This design was run with modified .lib files in place of the original ASAP7 PDK's. Gate delays, capacitances and power were changed (see the excerpt below), so these are not the results of the original ASAP7. The PDK's .lef, .gds and wire RC files are unchanged.

### src/rtl/adder_arbiter.sv
// adder_arbiter
//   Shares a single 32-bit ripple-carry adder among NUM_REQ requesters.
//   Requesters are granted round-robin. The winning operands are latched,
//   held on the adder for SETTLE_CYCLES clocks so the carry chain settles,
//   and the captured result is returned on one valid/ready response port
//   tagged with the owning requester id.
//
// Ports
//   clk           in   rising-edge clock
//   reset_n       in   synchronous active-low reset
//   req_valid     in   [NUM_REQ]     per-requester operand valid
//   req_ready     out  [NUM_REQ]     per-requester accept (one-hot or zero, combinational)
//   req_a         in   [32*NUM_REQ]  operand a, requester i at [32*i +: 32]
//   req_b         in   [32*NUM_REQ]  operand b, same packing
//   rsp_valid     out               result valid
//   rsp_ready     in                result accept
//   rsp_id        out  [ID_W]       requester that owns the result
//   rsp_sum       out  [32]         a + b modulo 2^32
//   rsp_carryout  out               unsigned carry out of bit 31
//   rsp_overflow  out               two's-complement overflow
//   busy          out               high whenever the FSM is not idle

module adder_arbiter #(
  parameter int unsigned NUM_REQ       = 4,
  parameter int unsigned ID_W          = 2,
  parameter int unsigned SETTLE_CYCLES = 2
) (
  input  logic                    clk,
  input  logic                    reset_n,
  input  logic [NUM_REQ-1:0]      req_valid,
  output logic [NUM_REQ-1:0]      req_ready,
  input  logic [32*NUM_REQ-1:0]   req_a,
  input  logic [32*NUM_REQ-1:0]   req_b,
  output logic                    rsp_valid,
  input  logic                    rsp_ready,
  output logic [ID_W-1:0]         rsp_id,
  output logic [31:0]             rsp_sum,
  output logic                    rsp_carryout,
  output logic                    rsp_overflow,
  output logic                    busy
);

  localparam int unsigned DATA_W = 32;
  localparam int unsigned CNT_W  = 4;

  // Counter value on which the settled adder output is captured.
  localparam logic [CNT_W-1:0] SETTLE_LAST = CNT_W'(SETTLE_CYCLES - 1);

  typedef enum logic [1:0] {
    S_IDLE   = 2'd0,
    S_SETTLE = 2'd1,
    S_RESP   = 2'd2
  } state_e;

  // ---------------------------------------------------------------------------
  // Registers
  // ---------------------------------------------------------------------------
  state_e              state_q;
  logic [ID_W-1:0]     rr_ptr_q;
  logic [CNT_W-1:0]    cnt_q;
  logic [DATA_W-1:0]   op_a_q;
  logic [DATA_W-1:0]   op_b_q;
  logic [ID_W-1:0]     op_id_q;
  logic                rsp_valid_q;
  logic [ID_W-1:0]     rsp_id_q;
  logic [DATA_W-1:0]   rsp_sum_q;
  logic                rsp_carry_q;
  logic                rsp_ovf_q;
  logic                busy_q;

  // ---------------------------------------------------------------------------
  // Next-state helpers
  // ---------------------------------------------------------------------------
  logic                grant_found;
  logic [ID_W-1:0]     grant_idx;
  logic [ID_W-1:0]     rr_ptr_d;
  logic [CNT_W-1:0]    cnt_d;
  logic [DATA_W-1:0]   sel_a;
  logic [DATA_W-1:0]   sel_b;

  // Datapath nets
  logic [DATA_W:0]     carry_c;
  logic [DATA_W-1:0]   sum_c;
  logic                overflow_c;

  // ---------------------------------------------------------------------------
  // Round-robin pick: first pass covers rr_ptr..NUM_REQ-1, second pass wraps
  // to 0..rr_ptr-1 (only reached when the first pass found nothing).
  // ---------------------------------------------------------------------------
  always_comb begin
    grant_found = 1'b0;
    grant_idx   = '0;
    for (int i = 0; i < NUM_REQ; i++) begin
      if (!grant_found && req_valid[i] && (i >= int'(rr_ptr_q))) begin
        grant_found = 1'b1;
        grant_idx   = ID_W'(i);
      end
    end
    for (int i = 0; i < NUM_REQ; i++) begin
      if (!grant_found && req_valid[i]) begin
        grant_found = 1'b1;
        grant_idx   = ID_W'(i);
      end
    end
  end

  // Pointer moves one past the winner so it has lowest priority next time.
  always_comb begin
    rr_ptr_d = rr_ptr_q;
    if (grant_found) begin
      if (grant_idx >= ID_W'(NUM_REQ - 1)) begin
        rr_ptr_d = '0;
      end else begin
        rr_ptr_d = grant_idx + ID_W'(1);
      end
    end
  end

  // Accept is only offered while idle and out of reset.
  always_comb begin
    req_ready = '0;
    if (reset_n && (state_q == S_IDLE) && grant_found) begin
      for (int i = 0; i < NUM_REQ; i++) begin
        req_ready[i] = (grant_idx == ID_W'(i));
      end
    end
  end

  // Operand mux for the granted requester.
  always_comb begin
    sel_a = '0;
    sel_b = '0;
    for (int i = 0; i < NUM_REQ; i++) begin
      if (grant_idx == ID_W'(i)) begin
        sel_a = req_a[i*DATA_W +: DATA_W];
        sel_b = req_b[i*DATA_W +: DATA_W];
      end
    end
  end

  // Settle counter advances every cycle spent in SETTLE.
  always_comb begin
    cnt_d = cnt_q;
    if (state_q == S_SETTLE) begin
      cnt_d = cnt_q + CNT_W'(1);
    end
  end

  // ---------------------------------------------------------------------------
  // Shared 32-bit ripple-carry adder, carry-in tied low.
  // ---------------------------------------------------------------------------
  assign carry_c[0] = 1'b0;

  for (genvar g = 0; g < DATA_W; g++) begin : g_ripple
    assign sum_c[g]       = op_a_q[g] ^ op_b_q[g] ^ carry_c[g];
    assign carry_c[g + 1] = (op_a_q[g] & op_b_q[g]) |
                            (carry_c[g] & (op_a_q[g] ^ op_b_q[g]));
  end

  // Signed overflow: carry into the sign bit differs from carry out of it.
  assign overflow_c = carry_c[DATA_W-1] ^ carry_c[DATA_W];

  // ---------------------------------------------------------------------------
  // Control FSM: IDLE -> SETTLE -> RESP -> IDLE
  // ---------------------------------------------------------------------------
  always_ff @(posedge clk) begin
    if (!reset_n) begin
      state_q     <= S_IDLE;
      rr_ptr_q    <= '0;
      cnt_q       <= '0;
      op_a_q      <= '0;
      op_b_q      <= '0;
      op_id_q     <= '0;
      rsp_valid_q <= 1'b0;
      rsp_id_q    <= '0;
      rsp_sum_q   <= '0;
      rsp_carry_q <= 1'b0;
      rsp_ovf_q   <= 1'b0;
      busy_q      <= 1'b0;
    end else begin
      case (state_q)
        S_IDLE: begin
          if (grant_found) begin
            op_a_q   <= sel_a;
            op_b_q   <= sel_b;
            op_id_q  <= grant_idx;
            rr_ptr_q <= rr_ptr_d;
            cnt_q    <= '0;
            busy_q   <= 1'b1;
            state_q  <= S_SETTLE;
          end
        end

        S_SETTLE: begin
          cnt_q <= cnt_d;
          if (cnt_q == SETTLE_LAST) begin
            rsp_sum_q   <= sum_c;
            rsp_carry_q <= carry_c[DATA_W];
            rsp_ovf_q   <= overflow_c;
            rsp_id_q    <= op_id_q;
            rsp_valid_q <= 1'b1;
            state_q     <= S_RESP;
          end
        end

        S_RESP: begin
          // Response payload stays put until the consumer takes it; the
          // return to IDLE costs one cycle before the next grant.
          if (rsp_ready) begin
            rsp_valid_q <= 1'b0;
            busy_q      <= 1'b0;
            state_q     <= S_IDLE;
          end
        end

        default: begin
          rsp_valid_q <= 1'b0;
          busy_q      <= 1'b0;
          state_q     <= S_IDLE;
        end
      endcase
    end
  end

  // ---------------------------------------------------------------------------
  // Outputs
  // ---------------------------------------------------------------------------
  assign rsp_valid    = rsp_valid_q;
  assign rsp_id       = rsp_id_q;
  assign rsp_sum      = rsp_sum_q;
  assign rsp_carryout = rsp_carry_q;
  assign rsp_overflow = rsp_ovf_q;
  assign busy         = busy_q;

endmodule

### config.mk
export PLATFORM = asap7
export DESIGN_NAME = adder_arbiter
export DESIGN_NICKNAME = d
export VERILOG_FILES = /design/src/rtl/adder_arbiter.sv
export SDC_FILE = /design/constraint.sdc
export NUM_CORES = 1
export LEC_CHECK = 0
export ABC_CLOCK_PERIOD_IN_PS = 2810
export BUFFER_PORTS_ARGS = -buffer_cell BUFx2_ASAP7_75t_R
export CELL_PAD_IN_SITES_DETAIL_PLACEMENT = 1
export CELL_PAD_IN_SITES_GLOBAL_PLACEMENT = 2
export CORE_ASPECT_RATIO = 1.4
export CORE_UTILIZATION = 30
export CORNER = TC
export DETAILED_ROUTE_END_ITERATION = 7
export PLACE_DENSITY = 0.84
export SYNTH_ARGS = -nofsm -noshare
export SYNTH_HDL_FRONTEND = slang
export SYNTH_SLANG_ARGS = --single-unit
export TC_NLDM_LIB_FILES = /design/modified/asap7sc7p5t_AO_RVT_TT_nldm_211120.lib /design/modified/asap7sc7p5t_INVBUF_RVT_TT_nldm_220122.lib /design/modified/asap7sc7p5t_OA_RVT_TT_nldm_211120.lib /design/modified/asap7sc7p5t_SIMPLE_RVT_TT_nldm_211120.lib /design/modified/asap7sc7p5t_SEQ_RVT_TT_nldm_220123.lib
### constraint.sdc
# times in ps, capacitances in fF
create_clock -name clk -period 2810 [get_ports clk]
set_clock_uncertainty 20 [all_clocks]
set_input_delay 281 -clock clk [delete_from_list [all_inputs] [get_ports clk]]
set_output_delay 281 -clock clk [all_outputs]
set_load 5 [all_outputs]
### asap7_excerpts/config.mk
# From asap7/config.mk (excerpt)
# A value set with ?= is a default, which the design's own settings replace.
export DONT_USE_CELLS          = *x1p*_ASAP7* *xp*_ASAP7*
export DONT_USE_CELLS          += SDF* ICG*
export IO_PLACER_H             ?= M4
export IO_PLACER_V             ?= M5
export MIN_ROUTING_LAYER       ?= M2
export MIN_CLK_ROUTING_LAYER   ?= M4
export MAX_ROUTING_LAYER       ?= M7
### asap7_excerpts/tech.lef
# From asap7/lef/asap7_tech_1x_201209.lef (excerpt)
LAYER M2
  TYPE ROUTING ;
  DIRECTION HORIZONTAL ;
  WIDTH 0.018 ;
  PITCH 0.045 0.036 ;
END M2
LAYER M3
  TYPE ROUTING ;
  DIRECTION VERTICAL ;
  PITCH 0.036 ;
  WIDTH 0.018 ;
END M3
LAYER M4
  TYPE ROUTING ;
  DIRECTION HORIZONTAL ;
  PITCH 0.048 ;
  WIDTH 0.024 ;
END M4
LAYER M5
  TYPE ROUTING ;
  DIRECTION VERTICAL ;
  PITCH 0.048 ;
  WIDTH 0.024 ;
END M5
LAYER M6
  TYPE ROUTING ;
  DIRECTION HORIZONTAL ;
  PITCH 0.064 ;
  WIDTH 0.032 ;
END M6
LAYER M7
  TYPE ROUTING ;
  DIRECTION VERTICAL ;
  PITCH 0.064 ;
  WIDTH 0.032 ;
  TYPE ROUTING ;
  DIRECTION VERTICAL ;
END M7
# From asap7/lef/asap7sc7p5t_28_R_1x_220121a.lef (excerpt)
SITE asap7sc7p5t
  CLASS CORE ;
  SIZE 0.054 BY 0.270 ;
END asap7sc7p5t
### asap7_excerpts/setRC.tcl
# From asap7/setRC.tcl (excerpt)
# Resistance in kohm and capacitance in fF, per um of wire. Final timing uses extracted values instead.
set_layer_rc -layer M2 -resistance 4.62311E-02 -capacitance 1.84542E-01
set_layer_rc -layer M3 -resistance 3.63251E-02 -capacitance 1.53955E-01
set_layer_rc -layer M4 -resistance 2.03083E-02 -capacitance 1.89434E-01
set_layer_rc -layer M5 -resistance 1.93005E-02 -capacitance 1.71593E-01
set_layer_rc -layer M6 -resistance 1.18619E-02 -capacitance 1.76146E-01
set_layer_rc -layer M7 -resistance 1.25311E-02 -capacitance 1.47030E-01
set_wire_rc -signal -resistance 3.23151E-02 -capacitance 1.73323E-01
set_wire_rc -clock -resistance 5.13971E-02 -capacitance 1.44549E-01
### asap7_excerpts/modified/cells.lib
/* modified .lib (not the original values) */
/* Excerpt of the modified library that the flow read. It holds, for a selection of cell families,
   the type with the most total area after synthesis of run 1. Some cells of the worst setup path
   after layout of run 1 are included. Some of that path's arcs have their delay table, with only
   the index points near the path's slews and loads. Of an arc's conditions, only those that set its
   delay on the path are kept. The other tables are samples, cut to their first index points. All
   files have the units and conditions of the first. Other cells, attributes and tables are omitted.
   */
/* /design/modified/asap7sc7p5t_AO_RVT_TT_nldm_211120.lib (modified) */
library (asap7sc7p5t_AO_RVT_TT_nldm_211120) {
  delay_model : table_lookup;
  capacitive_load_unit (1,ff);
  leakage_power_unit : "1pW";
  time_unit : "1ps";
  voltage_unit : "1V";
  nom_voltage : 0.7;
  lu_table_template (delay_template_7x7_x1) {
    variable_1 : input_net_transition;
    variable_2 : total_output_net_capacitance;
  }
  power_lut_template (power_template_7x7_x1) {
    variable_1 : input_transition_time;
    variable_2 : total_output_net_capacitance;
  }
  cell (AO222x2_ASAP7_75t_R) {
    area : 0.17496;
    leakage_power () {
      value : 90.2436;
    }
    pin (Y) {
      direction : output;
      function : "(A1 * A2) + (B1 * B2) + (C1 * C2)";
      max_capacitance : 92.16;
      timing () {
        related_pin : "A1";
        timing_sense : positive_unate;
        timing_type : combinational;
        cell_rise (delay_template_7x7_x1) {
          index_1 ("5, 10, 20");
          index_2 ("1.44, 2.88, 5.76");
          values ( \
            "34.8517, 40.3319, 49.4497", \
            "36.8246, 42.3001, 51.4364", \
            "41.1683, 46.6322, 55.7175" \
          );
        }
      }
      internal_power () {
        related_pin : "C2";
        when : "(!A1 * !A2 * !B1 * !B2 * C1)";
        rise_power (power_template_7x7_x1) {
          index_1 ("5, 10");
          index_2 ("1.44, 2.88");
          values ( \
            "0.199355, 0.207978", \
            "0.196876, 0.2051" \
          );
        }
      }
    }
    pin (A1) {
      direction : input;
      capacitance : 0.67399;
      rise_capacitance : 0.665138;
      fall_capacitance : 0.67399;
    }
    pin (A2) {
      direction : input;
      capacitance : 0.633039;
      rise_capacitance : 0.633032;
      fall_capacitance : 0.633039;
    }
    pin (B1) {
      direction : input;
      capacitance : 0.66961;
      rise_capacitance : 0.661448;
      fall_capacitance : 0.66961;
    }
    pin (B2) {
      direction : input;
      capacitance : 0.613827;
      rise_capacitance : 0.613827;
      fall_capacitance : 0.612277;
    }
    pin (C1) {
      direction : input;
      capacitance : 0.724647;
      rise_capacitance : 0.724647;
      fall_capacitance : 0.72354;
    }
    pin (C2) {
      direction : input;
      capacitance : 0.671318;
      rise_capacitance : 0.671318;
      fall_capacitance : 0.662473;
    }
  }
}
/* /design/modified/asap7sc7p5t_INVBUF_RVT_TT_nldm_220122.lib (modified) */
library (asap7sc7p5t_INVBUF_RVT_TT_nldm_211120) {
  lu_table_template (delay_template_7x7_x1) {
    variable_1 : input_net_transition;
    variable_2 : total_output_net_capacitance;
  }
  cell (BUFx2_ASAP7_75t_R) {
    area : 0.0729;
    leakage_power () {
      value : 102.319;
    }
    pin (Y) {
      direction : output;
      function : "A";
      max_capacitance : 92.16;
      timing () {
        related_pin : "A";
        timing_sense : positive_unate;
        timing_type : combinational;
        cell_rise (delay_template_7x7_x1) {
          index_1 ("5, 10, 20");
          index_2 ("1.44, 2.88");
          values ( \
            "17.9961, 21.5194", \
            "19.8851, 23.3345", \
            "23.3181, 26.7908" \
          );
        }
      }
    }
    pin (A) {
      direction : input;
      capacitance : 0.742648;
      rise_capacitance : 0.742648;
      fall_capacitance : 0.74258;
    }
  }
  cell (INVx1_ASAP7_75t_R) {
    area : 0.04374;
    leakage_power () {
      value : 33.7648;
    }
    pin (Y) {
      direction : output;
      function : "!A";
      max_capacitance : 46.08;
      timing () {
        related_pin : "A";
        timing_sense : negative_unate;
        timing_type : combinational;
        cell_rise (delay_template_7x7_x1) {
          index_1 ("80, 160");
          index_2 ("1.44, 2.88");
          values ( \
            "31.4981, 43.3896", \
            "42.9013, 59.4283" \
          );
        }
      }
    }
    pin (A) {
      direction : input;
      capacitance : 0.874098;
      rise_capacitance : 0.874098;
      fall_capacitance : 0.873702;
    }
  }
}
/* /design/modified/asap7sc7p5t_OA_RVT_TT_nldm_211120.lib (modified) */
library (asap7sc7p5t_OA_RVT_TT_nldm_211120) {
  lu_table_template (delay_template_7x7_x1) {
    variable_1 : input_net_transition;
    variable_2 : total_output_net_capacitance;
  }
  power_lut_template (power_template_7x7_x1) {
    variable_1 : input_transition_time;
    variable_2 : total_output_net_capacitance;
  }
  cell (OA211x2_ASAP7_75t_R) {
    area : 0.11664;
    pin (Y) {
      direction : output;
      function : "(A1 * B * C) + (A2 * B * C)";
      max_capacitance : 92.16;
      timing () {
        related_pin : "A1";
        timing_sense : positive_unate;
        timing_type : combinational;
        cell_rise (delay_template_7x7_x1) {
          index_1 ("40, 80, 160");
          index_2 ("1.44, 2.88, 5.76");
          values ( \
            "48.5699, 54.1344, 63.3892", \
            "59.8078, 65.4741, 74.7933", \
            "74.6708, 80.4992, 90.0333" \
          );
        }
      }
    }
    pin (A1) {
      direction : input;
      capacitance : 0.512497;
      rise_capacitance : 0.507279;
      fall_capacitance : 0.512497;
    }
    pin (A2) {
      direction : input;
      capacitance : 0.542753;
      rise_capacitance : 0.542484;
      fall_capacitance : 0.542753;
    }
    pin (B) {
      direction : input;
      capacitance : 0.413503;
      rise_capacitance : 0.413503;
      fall_capacitance : 0.406926;
    }
    pin (C) {
      direction : input;
      capacitance : 0.424677;
      rise_capacitance : 0.424677;
      fall_capacitance : 0.415649;
    }
  }
  cell (OA21x2_ASAP7_75t_R) {
    area : 0.10206;
    leakage_power () {
      value : 152.927;
    }
    pin (Y) {
      direction : output;
      function : "(A1 * B) + (A2 * B)";
      max_capacitance : 92.16;
      internal_power () {
        related_pin : "B";
        when : "(!A1 * A2)";
        rise_power (power_template_7x7_x1) {
          index_1 ("5, 10, 20");
          index_2 ("1.44, 2.88");
          values ( \
            "0.144171, 0.151138", \
            "0.141097, 0.147854", \
            "0.137624, 0.140752" \
          );
        }
      }
    }
    pin (A1) {
      direction : input;
      capacitance : 0.582418;
      rise_capacitance : 0.574502;
      fall_capacitance : 0.582418;
    }
    pin (A2) {
      direction : input;
      capacitance : 0.614136;
      rise_capacitance : 0.61312;
      fall_capacitance : 0.614136;
    }
    pin (B) {
      direction : input;
      capacitance : 0.601287;
      rise_capacitance : 0.601287;
      fall_capacitance : 0.593367;
    }
  }
}
/* /design/modified/asap7sc7p5t_SIMPLE_RVT_TT_nldm_211120.lib (modified) */
library (asap7sc7p5t_SIMPLE_RVT_TT_nldm_211120) {
  lu_table_template (delay_template_7x7_x1) {
    variable_1 : input_net_transition;
    variable_2 : total_output_net_capacitance;
  }
  cell (AND3x1_ASAP7_75t_R) {
    area : 0.08748;
    leakage_power () {
      value : 82.6232;
    }
    pin (Y) {
      direction : output;
      function : "(A * B * C)";
      max_capacitance : 46.08;
      timing () {
        related_pin : "A";
        timing_sense : positive_unate;
        timing_type : combinational;
        cell_rise (delay_template_7x7_x1) {
          index_1 ("5, 10, 20");
          index_2 ("0.72, 1.44, 2.88");
          values ( \
            "31.3216, 36.7304, 45.9805", \
            "33.1746, 38.651, 47.7949", \
            "37.2731, 42.5921, 51.8261" \
          );
        }
      }
    }
    pin (A) {
      direction : input;
      capacitance : 0.737194;
      rise_capacitance : 0.736378;
      fall_capacitance : 0.737194;
    }
    pin (B) {
      direction : input;
      capacitance : 0.691269;
      rise_capacitance : 0.691269;
      fall_capacitance : 0.676376;
    }
    pin (C) {
      direction : input;
      capacitance : 0.690362;
      rise_capacitance : 0.690362;
      fall_capacitance : 0.674096;
    }
  }
  cell (FAx1_ASAP7_75t_R) {
    area : 0.20412;
    leakage_power () {
      value : 110.338;
    }
    pin (CON) {
      direction : output;
      function : "(!A * !B) + (!A * !CI) + (!B * !CI)";
      max_capacitance : 46.08;
    }
    pin (SN) {
      direction : output;
      function : "(A * B * !CI) + (A * !B * CI) + (!A * B * CI) + (!A * !B * !CI)";
      max_capacitance : 46.08;
      timing () {
        related_pin : "CON";
        timing_sense : negative_unate;
        timing_type : combinational_rise;
        when : "(!A * !B * CI)";
        cell_rise (delay_template_7x7_x1) {
          index_1 ("40, 80");
          index_2 ("0.72, 1.44");
          values ( \
            "34.7512, 43.6822", \
            "45.8802, 58.4109" \
          );
        }
      }
    }
    pin (A) {
      direction : input;
      capacitance : 1.99139;
      rise_capacitance : 1.98739;
      fall_capacitance : 1.99139;
    }
    pin (B) {
      direction : input;
      capacitance : 2.17641;
      rise_capacitance : 2.17549;
      fall_capacitance : 2.17641;
    }
    pin (CI) {
      direction : input;
      capacitance : 1.62896;
      rise_capacitance : 1.62661;
      fall_capacitance : 1.62896;
    }
  }
  cell (NAND2x1_ASAP7_75t_R) {
    area : 0.08748;
    leakage_power () {
      value : 86.6737;
    }
    pin (Y) {
      direction : output;
      function : "(!A) + (!B)";
      max_capacitance : 46.08;
      timing () {
        related_pin : "A";
        timing_sense : negative_unate;
        timing_type : combinational;
        cell_rise (delay_template_7x7_x1) {
          index_1 ("5, 10, 20");
          index_2 ("0.72, 1.44");
          values ( \
            "14.5279, 18.6778", \
            "16.9295, 21.2156", \
            "22.051, 26.2563" \
          );
        }
      }
    }
    pin (A) {
      direction : input;
      capacitance : 0.92087;
      rise_capacitance : 0.92087;
      fall_capacitance : 0.887193;
    }
    pin (B) {
      direction : input;
      capacitance : 0.921008;
      rise_capacitance : 0.919624;
      fall_capacitance : 0.921008;
    }
  }
  cell (NOR2x1_ASAP7_75t_R) {
    area : 0.08748;
    leakage_power () {
      value : 40.2108;
    }
    pin (Y) {
      direction : output;
      function : "(!A * !B)";
      max_capacitance : 46.08;
      timing () {
        related_pin : "A";
        timing_sense : negative_unate;
        timing_type : combinational;
        cell_fall (delay_template_7x7_x1) {
          index_1 ("10, 20, 40, 80");
          index_2 ("1.44, 2.88");
          values ( \
            "15.1507, 20.7265", \
            "19.2194, 24.9177", \
            "25.7282, 32.8361", \
            "34.4079, 44.2241" \
          );
        }
      }
    }
    pin (A) {
      direction : input;
      capacitance : 1.13154;
      rise_capacitance : 1.08903;
      fall_capacitance : 1.13154;
    }
    pin (B) {
      direction : input;
      capacitance : 1.14941;
      rise_capacitance : 1.14941;
      fall_capacitance : 1.14662;
    }
  }
  cell (OR3x1_ASAP7_75t_R) {
    area : 0.08748;
    leakage_power () {
      value : 59.2719;
    }
    pin (Y) {
      direction : output;
      function : "(A) + (B) + (C)";
      max_capacitance : 46.08;
      timing () {
        related_pin : "A";
        timing_sense : positive_unate;
        timing_type : combinational;
        cell_rise (delay_template_7x7_x1) {
          index_1 ("5, 10");
          index_2 ("0.72, 1.44");
          values ( \
            "13.7038, 16.8559", \
            "15.4298, 18.5759" \
          );
        }
      }
    }
    pin (A) {
      direction : input;
      capacitance : 0.556018;
      rise_capacitance : 0.556018;
      fall_capacitance : 0.554047;
    }
    pin (B) {
      direction : input;
      capacitance : 0.519878;
      rise_capacitance : 0.509238;
      fall_capacitance : 0.519878;
    }
    pin (C) {
      direction : input;
      capacitance : 0.520147;
      rise_capacitance : 0.508515;
      fall_capacitance : 0.520147;
    }
  }
  cell (XOR2x2_ASAP7_75t_R) {
    area : 0.16038;
    leakage_power () {
      value : 136.398;
    }
    pin (Y) {
      direction : output;
      function : "(A * !B) + (!A * B)";
      max_capacitance : 92.16;
      timing () {
        related_pin : "A";
        timing_sense : positive_unate;
        timing_type : combinational;
        when : "!B";
        cell_rise (delay_template_7x7_x1) {
          index_1 ("5, 10");
          index_2 ("1.44, 2.88, 5.76");
          values ( \
            "32.0283, 37.4601, 46.7694", \
            "33.7055, 39.1337, 48.4428" \
          );
        }
      }
    }
    pin (A) {
      direction : input;
      capacitance : 0.948462;
      rise_capacitance : 0.864321;
      fall_capacitance : 0.948462;
    }
    pin (B) {
      direction : input;
      capacitance : 1.00119;
      rise_capacitance : 1.00119;
      fall_capacitance : 0.993267;
    }
  }
}
/* /design/modified/asap7sc7p5t_SEQ_RVT_TT_nldm_220123.lib (modified) */
library (asap7sc7p5t_SEQ_RVT_TT_nldm_220123) {
  lu_table_template (delay_template_7x7) {
    variable_1 : input_net_transition;
    variable_2 : total_output_net_capacitance;
  }
  power_lut_template (passive_power_template_7x1) {
    variable_1 : input_transition_time;
  }
  cell (DFFHQNx1_ASAP7_75t_R) {
    area : 0.2916;
    leakage_power () {
      value : 192.979;
    }
    pin (QN) {
      direction : output;
      function : "IQN";
      max_capacitance : 46.08;
      timing () {
        related_pin : "CLK";
        timing_sense : non_unate;
        timing_type : rising_edge;
        cell_rise (delay_template_7x7) {
          index_1 ("20, 40, 80");
          index_2 ("2.88, 5.76");
          values ( \
            "61.4523, 74.0938", \
            "66.5905, 79.228", \
            "73.6518, 86.2934" \
          );
        }
      }
    }
    pin (CLK) {
      direction : input;
      capacitance : 0.52221;
      rise_capacitance : 0.521914;
      fall_capacitance : 0.52221;
      internal_power () {
        when : "(!D * !QN)";
        fall_power (passive_power_template_7x1) {
          index_1 ("5, 10");
          values ( \
            "0.436116, 0.433508" \
          );
        }
      }
    }
    pin (D) {
      direction : input;
      capacitance : 0.614704;
      rise_capacitance : 0.614704;
      fall_capacitance : 0.611277;
    }
    ff (IQN,IQNN) {
      clocked_on : "CLK";
      next_state : "!D";
    }
  }
}
Results with the modified .lib:
# Yosys cells after proc, flatten, opt, wreduce, memory -nomap -nowiden
# Cells that the tools add are included.
[word_totals] reg_bits=112 in_bits=263 out_inout_bits=42 wordCells=251
[op_classes] n_addsub=2 order_cmp=4 n_eq_ne=9 muxes=36 bitwise=160 reduce_logical=28
[ops] operator="32-bit 2-to-1 mux" n=8
[ops] operator="1-bit bitwise XOR" n=64
[ops] operator="1-bit bitwise AND" n=63
[ops] operator="1-bit bitwise OR" n=31
[ops] operator="2-bit 2-to-1 mux" n=10
[ops] operator="1-bit logical AND" n=12
[ops] operator="1-bit 2-to-1 mux" n=12
[ops] operator="3-bit AND reduction" n=3
[ops] operator="4-bit 2-to-1 mux" n=2
[ops] operator="4-bit one-hot mux with 2 select lines" n=1
[ops] operator="1-bit logical NOT" n=7
[ops] operator="2-bit equality test, second input constant" n=3
[ops] operator="1-bit one-hot mux with 3 select lines" n=2
[ops] operator="2-bit one-hot mux with 3 select lines" n=1
[ops] operator="2-bit AND reduction" n=3
[ops] operator="4-bit by 1-bit adder with 4-bit output, second input constant" n=1
[ops] operator="2-bit by 1-bit equality test with 1-bit output, second input constant" n=2
[ops] operator="4-bit by 1-bit equality test with 1-bit output, second input constant" n=1
[ops] operator="1-bit by 2-bit >= comparator with 1-bit output, first input constant" n=2
[ops] operator="2-bit logical NOT" n=2
[ops] operator="2-bit inequality test, second input constant" n=2
[ops] operator="2-bit by 1-bit adder with 2-bit output, second input constant" n=1
[ops] operator="2-bit >= comparator, first input constant" n=1
[ops] operator="2-bit >= comparator, second input constant" n=1
[ops] operator="other kinds (3)" n=4

# Depth between registers and ports, before layout
# Gate-level depths: netlist of run 1.
[logic_depth] depth_word=64 ltp_mapped=63 mapped_depth_nobuf=63

# Worst setup path after synthesis of run 1
# OpenSTA, ideal clock, no wires.
[synth_path] path_kind="register to register" start="register op_a_q[0]" end="register rsp_sum_q[31] (netlist: rsp_sum[31])" setup_ps=19.9 t_arrival_ps=2265.8 required_ps=2770.1 setup_slack_ps=504.3 stages_incl_launch_ff=63 path_buffers=0 period_less_slack_ps=2305.7 cell_sequence="DFFHQNx1 -> NOR2x1 -> FAx1 -> INVx1 -> FAx1 -> INVx1 -> FAx1 -> INVx1 -> FAx1 -> INVx1 -> FAx1 -> INVx1 -> FAx1 -> INVx1 -> FAx1 -> INVx1 -> FAx1 -> INVx1 -> [27 not listed] -> INVx1 -> FAx1 -> INVx1 -> FAx1 -> INVx1 -> FAx1 -> INVx1 -> FAx1 -> INVx1 -> FAx1 -> INVx1 -> FAx1 -> INVx1 -> FAx1 -> FAx1 -> INVx1 -> FAx1 -> OA211x2"
[synth_via] elab_chain_len=62
[synth_rtl] element="start, declared" line="61" text="logic [DATA_W-1:0] op_a_q;"
[synth_rtl] element="start signal, assigned" line="184" text="op_a_q <= sel_a;"
[synth_rtl] element="1-bit bitwise AND" line="156" text="assign carry_c[g + 1] = (op_a_q[g] & op_b_q[g]) |"
[synth_rtl] element="1-bit bitwise AND" line="157" text="(carry_c[g] & (op_a_q[g] ^ op_b_q[g]));"
[synth_rtl] element="1-bit bitwise OR" line="156"
[synth_rtl] element="1-bit bitwise AND" line="157"
[synth_rtl] element="1-bit bitwise OR" line="156"
[synth_rtl] element="1-bit bitwise AND" line="157"
[synth_rtl] element="1-bit bitwise OR" line="156"
[synth_rtl] element="1-bit bitwise AND" line="157"
[synth_rtl] element="[47 not listed]"
[synth_rtl] element="1-bit bitwise AND" line="157"
[synth_rtl] element="1-bit bitwise OR" line="156"
[synth_rtl] element="1-bit bitwise AND" line="157"
[synth_rtl] element="1-bit bitwise OR" line="156"
[synth_rtl] element="1-bit bitwise AND" line="157"
[synth_rtl] element="1-bit bitwise OR" line="156"
[synth_rtl] element="1-bit bitwise XOR" line="155" text="assign sum_c[g] = op_a_q[g] ^ op_b_q[g] ^ carry_c[g];"
[synth_rtl] element="via sum_c[31]" line="83" text="logic [DATA_W-1:0] sum_c;"
[synth_rtl] element="end signal, assigned" line="197" text="rsp_sum_q <= sum_c;"
[synth_rtl] element="end, declared" line="66" text="logic [DATA_W-1:0] rsp_sum_q;"
# The timed path passes the listed nets, and every way through them passes these cells.
# A chain may end at the register's enable or synchronous reset.

# Final worst setup path of run 1
# Ends and elaborated chain as after synthesis.

# Use of the excerpt's cells after synthesis of run 1
[synth_cell_usage] lib_cell="DFFHQNx1" n=112 area_um2=32.659
[synth_cell_usage] lib_cell="OA21x2" n=128 area_um2=13.064
[synth_cell_usage] lib_cell="AO222x2" n=64 area_um2=11.197
[synth_cell_usage] lib_cell="INVx1" n=169 area_um2=7.392
[synth_cell_usage] lib_cell="FAx1" n=31 area_um2=6.328
[synth_cell_usage] lib_cell="OA211x2" n=47 area_um2=5.482
[synth_cell_usage] lib_cell="BUFx2" n=56 area_um2=4.082
[synth_cell_usage] lib_cell="NAND2x1" n=11 area_um2=0.962
[synth_cell_usage] lib_cell="AND3x1" n=9 area_um2=0.787
[synth_cell_usage] lib_cell="NOR2x1" n=7 area_um2=0.612
[synth_cell_usage] lib_cell="OR3x1" n=6 area_um2=0.525
[synth_cell_usage] lib_cell="XOR2x2" n=1 area_um2=0.160
[synth_cell_usage] lib_cell="types not in the excerpt (16)" n=136 area_um2=12.772
[synth_cell_usage] lib_cell="all cells" n=777 area_um2=96.024

# Worst setup path after layout of run 1, arc by arc
# Loads are pin plus wire capacitance. Wire resistance can move a delay away from a plain table lookup.
[layout_path_start] path_kind="register to register" launch_clock_arrival_ps=78.3
[layout_arcs] lib_cell="DFFHQNx1" pins="CLK to QN" edges="rise to rise" input_wire_delay_ps=0.0 input_slew_ps=36.8 load_cap_fF=3.13 cell_delay_ps=66.8
[layout_arcs] lib_cell="NOR2x1" pins="A to Y" edges="rise to fall" input_wire_delay_ps=0.2 input_slew_ps=37.7 load_cap_fF=1.78 cell_delay_ps=26.6
[layout_arcs] lib_cell="FAx1" pins="CI to CON" edges="fall to rise" input_wire_delay_ps=0.2 input_slew_ps=27.5 load_cap_fF=0.95 cell_delay_ps=43.8
[layout_arcs] lib_cell="INVx1" pins="A to Y" edges="rise to fall" input_wire_delay_ps=0.1 input_slew_ps=63.6 load_cap_fF=1.74 cell_delay_ps=25.8
[layout_arcs] lib_cell="FAx1" pins="CI to CON" edges="fall to rise" input_wire_delay_ps=0.1 input_slew_ps=29.7 load_cap_fF=0.97 cell_delay_ps=45.2
[layout_arcs] lib_cell="INVx1" pins="A to Y" edges="rise to fall" input_wire_delay_ps=0.1 input_slew_ps=64.8 load_cap_fF=1.67 cell_delay_ps=25.5
[layout_arcs] lib_cell="FAx1" pins="CI to CON" edges="fall to rise" input_wire_delay_ps=0.1 input_slew_ps=29.2 load_cap_fF=0.91 cell_delay_ps=44.1
[layout_arcs] lib_cell="INVx1" pins="A to Y" edges="rise to fall" input_wire_delay_ps=0.1 input_slew_ps=63.4 load_cap_fF=1.75 cell_delay_ps=25.8
[layout_arcs] lib_cell="FAx1" pins="CI to CON" edges="fall to rise" input_wire_delay_ps=0.1 input_slew_ps=29.8 load_cap_fF=0.94 cell_delay_ps=44.9
[layout_arcs] lib_cell="INVx1" pins="A to Y" edges="rise to fall" input_wire_delay_ps=0.1 input_slew_ps=64.2 load_cap_fF=1.66 cell_delay_ps=25.3
[layout_arcs] lib_cell="FAx1" pins="CI to CON" edges="fall to rise" input_wire_delay_ps=0.1 input_slew_ps=29.0 load_cap_fF=0.90 cell_delay_ps=43.9
[layout_arcs] lib_cell="INVx1" pins="A to Y" edges="rise to fall" input_wire_delay_ps=0.0 input_slew_ps=63.1 load_cap_fF=1.76 cell_delay_ps=25.8
[layout_arcs] lib_cell="[40 not listed]"
[layout_arcs] lib_cell="FAx1" pins="CI to CON" edges="fall to rise" input_wire_delay_ps=0.2 input_slew_ps=29.8 load_cap_fF=0.95 cell_delay_ps=45.0
[layout_arcs] lib_cell="INVx1" pins="A to Y" edges="rise to fall" input_wire_delay_ps=0.1 input_slew_ps=64.4 load_cap_fF=1.68 cell_delay_ps=25.5
[layout_arcs] lib_cell="FAx1" pins="CI to CON" edges="fall to rise" input_wire_delay_ps=0.1 input_slew_ps=29.3 load_cap_fF=0.91 cell_delay_ps=44.2
[layout_arcs] lib_cell="INVx1" pins="A to Y" edges="rise to fall" input_wire_delay_ps=0.1 input_slew_ps=63.5 load_cap_fF=1.80 cell_delay_ps=26.1
[layout_arcs] lib_cell="FAx1" pins="CI to CON" edges="fall to rise" input_wire_delay_ps=0.1 input_slew_ps=30.3 load_cap_fF=0.96 cell_delay_ps=45.4
[layout_arcs] lib_cell="INVx1" pins="A to Y" edges="rise to fall" input_wire_delay_ps=0.1 input_slew_ps=64.8 load_cap_fF=1.83 cell_delay_ps=26.5
[layout_arcs] lib_cell="FAx1" pins="CI to CON" edges="fall to rise" input_wire_delay_ps=0.2 input_slew_ps=30.8 load_cap_fF=1.90 cell_delay_ps=57.9
[layout_arcs] lib_cell="FAx1" pins="CI to CON" edges="rise to fall" input_wire_delay_ps=0.2 input_slew_ps=86.2 load_cap_fF=2.38 cell_delay_ps=75.5
[layout_arcs] lib_cell="INVx1" pins="A to Y" edges="fall to rise" input_wire_delay_ps=0.2 input_slew_ps=90.5 load_cap_fF=1.67 cell_delay_ps=34.9
[layout_arcs] lib_cell="FAx1" pins="CI to CON" edges="rise to fall" input_wire_delay_ps=0.1 input_slew_ps=41.1 load_cap_fF=0.61 cell_delay_ps=38.2
[layout_arcs] lib_cell="FAx1" pins="CON to SN" edges="fall to rise" input_wire_delay_ps=0.0 input_slew_ps=48.9 load_cap_fF=0.72 cell_delay_ps=37.2
[layout_arcs] lib_cell="OA211x2" pins="A1 to Y" edges="rise to rise" input_wire_delay_ps=0.1 input_slew_ps=64.3 load_cap_fF=0.72 cell_delay_ps=52.6
[layout_path_end] t_arrival_ps=2466.5 required_ps=2857.6 setup_slack_ps=391.1

Results with the modified .lib:
==> parameters.txt, run 1 <==
Parameter                              Value

Run status
  Result of the run    finished clean

Worst setup path
  Crit start category    flop
  Delay of the slowest critical-path stage    approximately 75 ps
  Endpoint kind of the worst setup timing path    flop
  CP Max Fanout    3
  Cell seen most often among critical-path stages    FAx1_ASAP7_75t_R
  Required arrival time at the worst endpoint    2858 ps
  Number of buffer and inverter instances along the worst setup path    29
  Slowest cell on crit path    FAx1_ASAP7_75t_R
  Arrival @ worst endpoint    about 2500 ps
  Top cell family by delay on the critical path    adder cells
  Kind of critical path    flop to flop

Synthesis
  Number of cells produced by synthesis    between 700 and 800
  Average size of a mapped cell    0.124 µm²
  Synthesized netlist net count    approximately 1100
  Number of unique standard cell types used by synthesis    28
  Proportion of netlist area held by the largest area contributor    around a third
  Most repeated cell in the gate-level netlist after synthesis    INVx1_ASAP7_75t_R
  Dominant cells by area after synthesis    DFFHQNx1_ASAP7_75t_R, OA21x2_ASAP7_75t_R, AO222x2_ASAP7_75t_R
  Post-synth top cells    INVx1_ASAP7_75t_R, OA21x2_ASAP7_75t_R, DFFHQNx1_ASAP7_75t_R, AO21x1_ASAP7_75t_R, AO222x2_ASAP7_75t_R
  Area of the mapped netlist    slightly below 100 µm²
  FF+latch count, synth    between 100 and 150
  YS warnings    1
  Synth async-reset ratio    0%
  Cell accounting for the most synthesized area    DFFHQNx1_ASAP7_75t_R
  Proportion of synthesized chip area in sequential cells    between 30% and 40%
  Most used flip-flop cell after synthesis    DFFHQNx1_ASAP7_75t_R

Die
  Die footprint    around 400 µm²
  Count of boundary I/O pins    a little over 300
  Die span in x    17.1 µm
  Effective utilization at floorplan    30.3%
  Chip height    roughly 23 µm
  Number of placement rows    between 70 and 80
  Core box area    317 µm²

Routing
  Via-to-Cell Ratio    6.89
  Post-route DRC    0
  M4 WL    309 µm
  M3 wire length    1390 µm
  Post-detailed-route wirelength per cell    2.59 µm
  Number of DRC markers after the initial detailed-route iteration    around 170
  ANT nets after route    0
  M2 Wirelength    around 1200 µm
  Initial DRT Pass Iterations    4
  Routed Wire Length    3090 µm
  Max Used Layer    M5
  Via count    about 8000

STA
  Max-slew headroom    7.41%
  FMAX    413 MHz
  Fin crit share    a little under nine tenths
  Transition time at the pin with the least slew margin    296 ps
  Setup TNS after final layout    0 ps
  RSZ-0062 raised after global routing    false
  Final setup violation count    0
  Count of endpoints failing hold in the final timing report    0
  Fin crit period    2419 ps
  Final Max Tran Viols    0

Global route
  Overflow left after global routing    0
  Wire length of the first global-routing pass    roughly 4600 µm
  Total GRT Usage    9.24%
  Vias in the first global route    8316
  Largest net degree at the start of global routing    76

CTS
  Worst-Skew Late Latency    79 ps
  CTS tree    built
  Number of setup buffers added after CTS    0
  H-tree depth reported by CTS    3
  Maximum number of buffers from clock root to sink    2
  CTS-repair resized insts    0
  Hold Buf Count CTS    0
  Clk pin slew, worst setup/hold paths    roughly 38 ps
  Clock sink total    between 100 and 150
  Total clock buffers created by CTS    9
  Buffer cell driving the clock tree root    BUFx4_ASAP7_75t_R

Finish
  Post-synthesis to final-layout area growth    24.9%
  Filler Cell Count    2022
  Antenna diode count    0
  Total number of nets in the final design    1328
  Share of layout cells above drive strength 1    55.8%
  Design Area, Final    120 µm²

Placed design
  Placed instance area    118 µm²
  Final GP Congestion    approximately 0.56
  Count of buffers inserted at the top-level ports    around 300
  Detailed Place HPWL    2420 µm

Power and ir drop
  Power Internal    0.0775 mW
  Power share of the clock group    18.9%
  Power per cell area    between 1000 and 1500 mW/mm²
  Switching fraction of total power    41.6%
  Combinational share of power    46.9%
  Leak    73.9 nW
  Switching power summed over all nets    0.0552 mW
  Worst-case vdd ir drop    0.000252 V
  Share of power burned in registers    approximately a third

Job
  Max-cap viol count    0

Worst hold path
  Path type of the worst min-delay path    flop to flop
[logic make-up (layout without fill, tap and decap cells)]
logic type / count (synthesis) / in the layout / share of synthesized area (%)
XOR/XNOR: 1 / 1 / 0.167
buffers and inverters: 237 / 499 / 13.4
adder cells (fa/ha/maj): 31 / 31 / 6.59
AND/OR/NAND/NOR: 44 / 44 / 4.22
flip-flops: 112 / 112 / 34.0
AO/OA/AOI/OAI: 352 / 352 / 41.6
[tightest hold or removal path: stages (launching register included)]
cell and delay (ps):
DFFHQNx1_ASAP7_75t_R 57, OA21x2_ASAP7_75t_R 34, NOR2x1_ASAP7_75t_R 11
[state kept, by name, indices dropped and copies added, names as in the netlist]
| name | cells |
|---|---|
| state_q | 2 |
| rsp_carryout | 1 |
| op_b_q | 32 |
| op_a_q | 32 |
| op_id_q | 2 |
| rr_ptr_q | 2 |
| rsp_id | 2 |
| rsp_overflow | 1 |
| rsp_valid | 1 |
| busy | 1 |
| cnt_q | 4 |
| rsp_sum | 32 |
[stage by stage]
step / util, % / total power, mW / setup slack (ps) / std cells / hold WS (ps)
2_1_floorplan: - / 0.0971 / 504 / 777 / 58.9
3_3_place_gp: 37.3 / 0.109 / 396 / 1179 / 64.4
3_5_place_dp: 37.3 / 0.109 / 366 / 1179 / 64.9
4_1_cts: 37.8 / 0.134 / 356 / 1195 / 64.7
5_1_grt: 37.8 / 0.138 / 213 / 1195 / 65.9
6_report: 37.8 / 0.133 / 391 / 1195 / 63.8
[per-layer routing]
metal,vias up,track usage [%]
M3,459,17.9
M7,-,0
M1,3171,-
M6,0,0
M2,4438,19.0
M5,0,4.21
M4,168,4.39
[power by group through the flow]
stage / Clock (mW) / Combinational (mW) / Sequential (mW)
5_1_grt: 0.0270 / 0.0655 / 0.0456
2_1_floorplan: 0 / 0.0504 / 0.0467
3_3_place_gp: 0 / 0.0620 / 0.0469
3_5_place_dp: 0 / 0.0624 / 0.0470
6_report: 0.0251 / 0.0623 / 0.0453
4_1_cts: 0.0258 / 0.0626 / 0.0454
[worst paths after layout]
| check | startpoint | end | slack [ps] | depth (start not counted) |
|---|---|---|---|---|
| max reg2reg | op_a_q[0] | rsp_sum[31] | 391 | 62 |
| max | op_a_q[0] | rsp_sum[31] | 391 | 62 |
| min | rsp_valid | rsp_valid | 64 | 2 |
| min reg2reg | rsp_valid | rsp_valid | 64 | 2 |
[cell usage in the layout (no fill, tap or decap), drive strengths merged]
| cell | count |
|---|---|
| OA21 | 128 |
| AO222 | 64 |
| AO21 | 104 |
| AND4 | 2 |
| OA211 | 47 |
| AOI21 | 3 |
| OR3 | 6 |
| AO221 | 1 |
| NAND2 | 11 |
| NOR2 | 8 |
| AND2 | 6 |
| OAI22 | 1 |
| AO32 | 2 |
| INV | 176 |
| FA | 31 |
| DFFHQN | 112 |
| OR5 | 1 |
| AND3 | 9 |
| BUF | 323 |
| OAI21 | 2 |
| XOR2 | 1 |
| NAND3 | 1 |
[area by class of cell]
cell class / instances / area [µm²] / share of cell area, %
Clock buffer: 10 / 1.24 / 1.03
Clock inverter: 6 / 0.437 / 0.365
Inverter: 170 / 7.46 / 6.22
Multi-Input combinational cell: 428 / 50.5 / 42.1
Sequential cell: 112 / 32.7 / 27.2
Tap cell: 156 / 4.55 / 3.79
Timing Repair Buffer: 313 / 23.1 / 19.2
Power figures use the tool's default switching activity.
==> run 2, diff against run 1 <==
--- a/config.mk
+++ b/config.mk
@@ -6,7 +6,7 @@
 export NUM_CORES = 1
 export LEC_CHECK = 0
 export ABC_CLOCK_PERIOD_IN_PS = 2810
-export BUFFER_PORTS_ARGS = -buffer_cell BUFx2_ASAP7_75t_R
+export BUFFER_PORTS_ARGS = -buffer_cell BUFx3_ASAP7_75t_R
 export CELL_PAD_IN_SITES_DETAIL_PLACEMENT = 1
 export CELL_PAD_IN_SITES_GLOBAL_PLACEMENT = 2
 export CORE_ASPECT_RATIO = 1.4
Results with the modified .lib:
==> parameters.txt, run 2 (same netlist as run 1, synthesis figures left out) <==
Parameter                              Value

Run status
  Result of the run    finished clean

CTS
  H-tree depth reported by CTS    3 (unchanged)
  Number of setup buffers added after CTS    0 (unchanged)
  Maximum number of buffers from clock root to sink    2 (unchanged)
  CTS-repair resized insts    0 (unchanged)
  Buffer cell driving the clock tree root    BUFx4_ASAP7_75t_R
  Clock sink total    112 (unchanged)
  Clk pin slew, worst setup/hold paths    36 ps (-2 ps)
  Total clock buffers created by CTS    9 (unchanged)
  Hold Buf Count CTS    0 (unchanged)
  Worst-Skew Late Latency    80 ps (about the same)
  CTS tree    built

Routing
  Via-to-Cell Ratio    6.93 (+0.58%)
  Post-detailed-route wirelength per cell    2.63 µm (+1.5%)
  Routed Wire Length    3140 µm (+1.5%)
  M3 wire length    1430 µm (+3.2%)
  Via count    8284 (+0.58%)
  Max Used Layer    M5
  M2 Wirelength    1150 µm (-1.7%)
  Post-route DRC    0 (unchanged)
  ANT nets after route    0 (unchanged)
  Initial DRT Pass Iterations    3 (-1)
  Number of DRC markers after the initial detailed-route iteration    191 (+9.8%)
  M4 WL    318 µm (+2.9%)

Worst hold path
  Cell count of the worst hold path    2 (unchanged)
  Path type of the worst min-delay path    flop to flop
  Hold EP    rsp_valid
  Worst min-delay path startpoint    rsp_valid

Worst setup path
  Reg2reg path depth    62 (unchanged)
  Slowest cell on crit path    FAx1_ASAP7_75t_R
  Required arrival time at the worst endpoint    2854 ps (-4 ps)
  Kind of critical path    flop to flop
  Arrival @ worst endpoint    2455 ps (-12 ps)
  Crit start category    flop
  Cell seen most often among critical-path stages    FAx1_ASAP7_75t_R
  Worst flop-to-flop path endpoint    rsp_sum[31]
  Critical R2R Launch    op_a_q[0]
  CP Max Fanout    3 (unchanged)
  Delay of the slowest critical-path stage    76 ps (about the same)
  Worst-case register-to-register setup slack    399 ps (+8 ps)
  Endpoint kind of the worst setup timing path    flop

Finish
  Design Area, Final    125 µm² (+4.1%)
  Antenna diode count    0 (unchanged)
  Share of layout cells above drive strength 1    55.8% (unchanged)
  Most frequent cells in the layout    BUFx3_ASAP7_75t_R, INVx1_ASAP7_75t_R, OA21x2_ASAP7_75t_R, DFFHQNx1_ASAP7_75t_R, AO21x1_ASAP7_75t_R
  Total number of nets in the final design    1328 (unchanged)
  Post-synthesis to final-layout area growth    30.1%
  Most common cell after layout, fill and taps aside    BUFx3_ASAP7_75t_R

Placed design
  Pre-CTS setup slack    376 ps (+9.38 ps)
  Final GP Congestion    0.558 (-0.13%)
  Detailed Place HPWL    2470 µm (+2.1%)
  Placed instance area    123 µm² (+3.7%)
  Count of buffers inserted at the top-level ports    304 (unchanged)

STA
  Max-slew headroom    17.9% (+10 points)
  FMAX    415 MHz (+0.33%)
  Count of endpoints failing hold in the final timing report    0 (unchanged)
  RSZ-0062 raised after global routing    false
  Smallest setup slack after layout    399 ps (+7.87 ps)
  Fin crit share    85.8% (-0.28 points)
  Final hold slack    64.8 ps (+0.994 ps)
  Final Max Tran Viols    0 (unchanged)
  Transition time at the pin with the least slew margin    263 ps (-33.6 ps)
  Final setup violation count    0 (unchanged)
  Setup TNS after final layout    0 ps (unchanged)
  Fin crit period    2411 ps (-7.87 ps)

Global route
  Largest net degree at the start of global routing    75 (-1.3%)
  Total GRT Usage    9.41% (+0.17 points)
  Overflow left after global routing    0 (unchanged)
  Vias in the first global route    8324 (+0.096%)
  Wire length of the first global-routing pass    4670 µm (+1.8%)

Die
  Die footprint    397 µm² (unchanged)
  Chip height    23.2 µm (unchanged)
  Effective utilization at floorplan    30.3% (unchanged)
  Core box area    317 µm² (unchanged)
  Die span in x    17.1 µm (unchanged)
  Count of boundary I/O pins    305 (unchanged)
  Number of placement rows    78 (unchanged)

Power and ir drop
  Power per cell area    1110 mW/mm² (+0.30%)
  Leak    83.1 nW (+12%)
  Worst-case vdd ir drop    0.000275 V (+9.5%)
  Final total power    0.139 mW (+4.4%)

Job
  Max-cap viol count    0 (unchanged)
==> run 2: cell count changes in the layout (fill, tap and decap cells not counted) <==
cell / change
BUFx16f_ASAP7_75t_R: +2
BUFx2_ASAP7_75t_R: -303
BUFx3_ASAP7_75t_R: +304
BUFx6f_ASAP7_75t_R: -1
BUFx8_ASAP7_75t_R: +1
INVx3_ASAP7_75t_R: -3
==> run 2: worst max-delay path, delay by kind of cell, from the launching register on <==
| family | cells | cell delay (ps) |
|---|---|---|
| AND/OR/NAND/NOR | 1 | 26 |
| flip-flops | 1 | 66 |
| AO/OA/AOI/OAI | 1 | 52 |
| buffers and inverters | 29 | 761 |
| adder cells (fa/ha/maj) | 31 | 1465 |
==> run 2: how the worst max path moves through the flow <==
stage	from	end	slack [ps]	cells after the start
floorplan	op_a_q[0]	rsp_sum[31]	504	62
global placement	op_a_q[0]	rsp_sum[31]	397	62
detailed placement	op_b_q[0]	rsp_sum[31]	376	62
CTS	op_b_q[0]	rsp_sum[31]	360	62
global route	op_b_q[0]	rsp_sum[31]	224	62
finish	op_a_q[0]	rsp_sum[31]	399	62
==> run 2: per-layer routing <==
layer	vias up	global-route usage, %
M1	3171	-
M2	4482	18.8
M3	461	18.5
M4	170	4.70
M5	0	4.30
M6	0	0
M7	-	0
==> run 2: final cells by class <==
| cell class | instances | area (µm²) |
|---|---|---|
| Clock buffer | 13 | 2.06 |
| Timing Repair Buffer | 313 | 27.4 |
| Sequential cell | 112 | 32.7 |
| Tap cell | 156 | 4.55 |
| Clock inverter | 3 | 0.219 |
| Inverter | 170 | 7.46 |
| Fill cell | 2008 | 192 |
| Multi-Input combinational cell | 428 | 50.5 |
==> run 2: report_power, final <==
group | switching (mW) | internal [mW]
clock | 0.0186 | 0.0104
combinational | 0.0338 | 0.0305
sequential | 0.00299 | 0.0423
total | 0.0554 | 0.0832
==> run 2: through the flow <==
step | instances | util (%)
6_report | 1195 | 39.4
5_1_grt | 1195 | 39.4
4_1_cts | 1195 | 39.4
3_5_place_dp | 1179 | 38.6
3_3_place_gp | 1179 | 38.6
2_1_floorplan | 777 | -
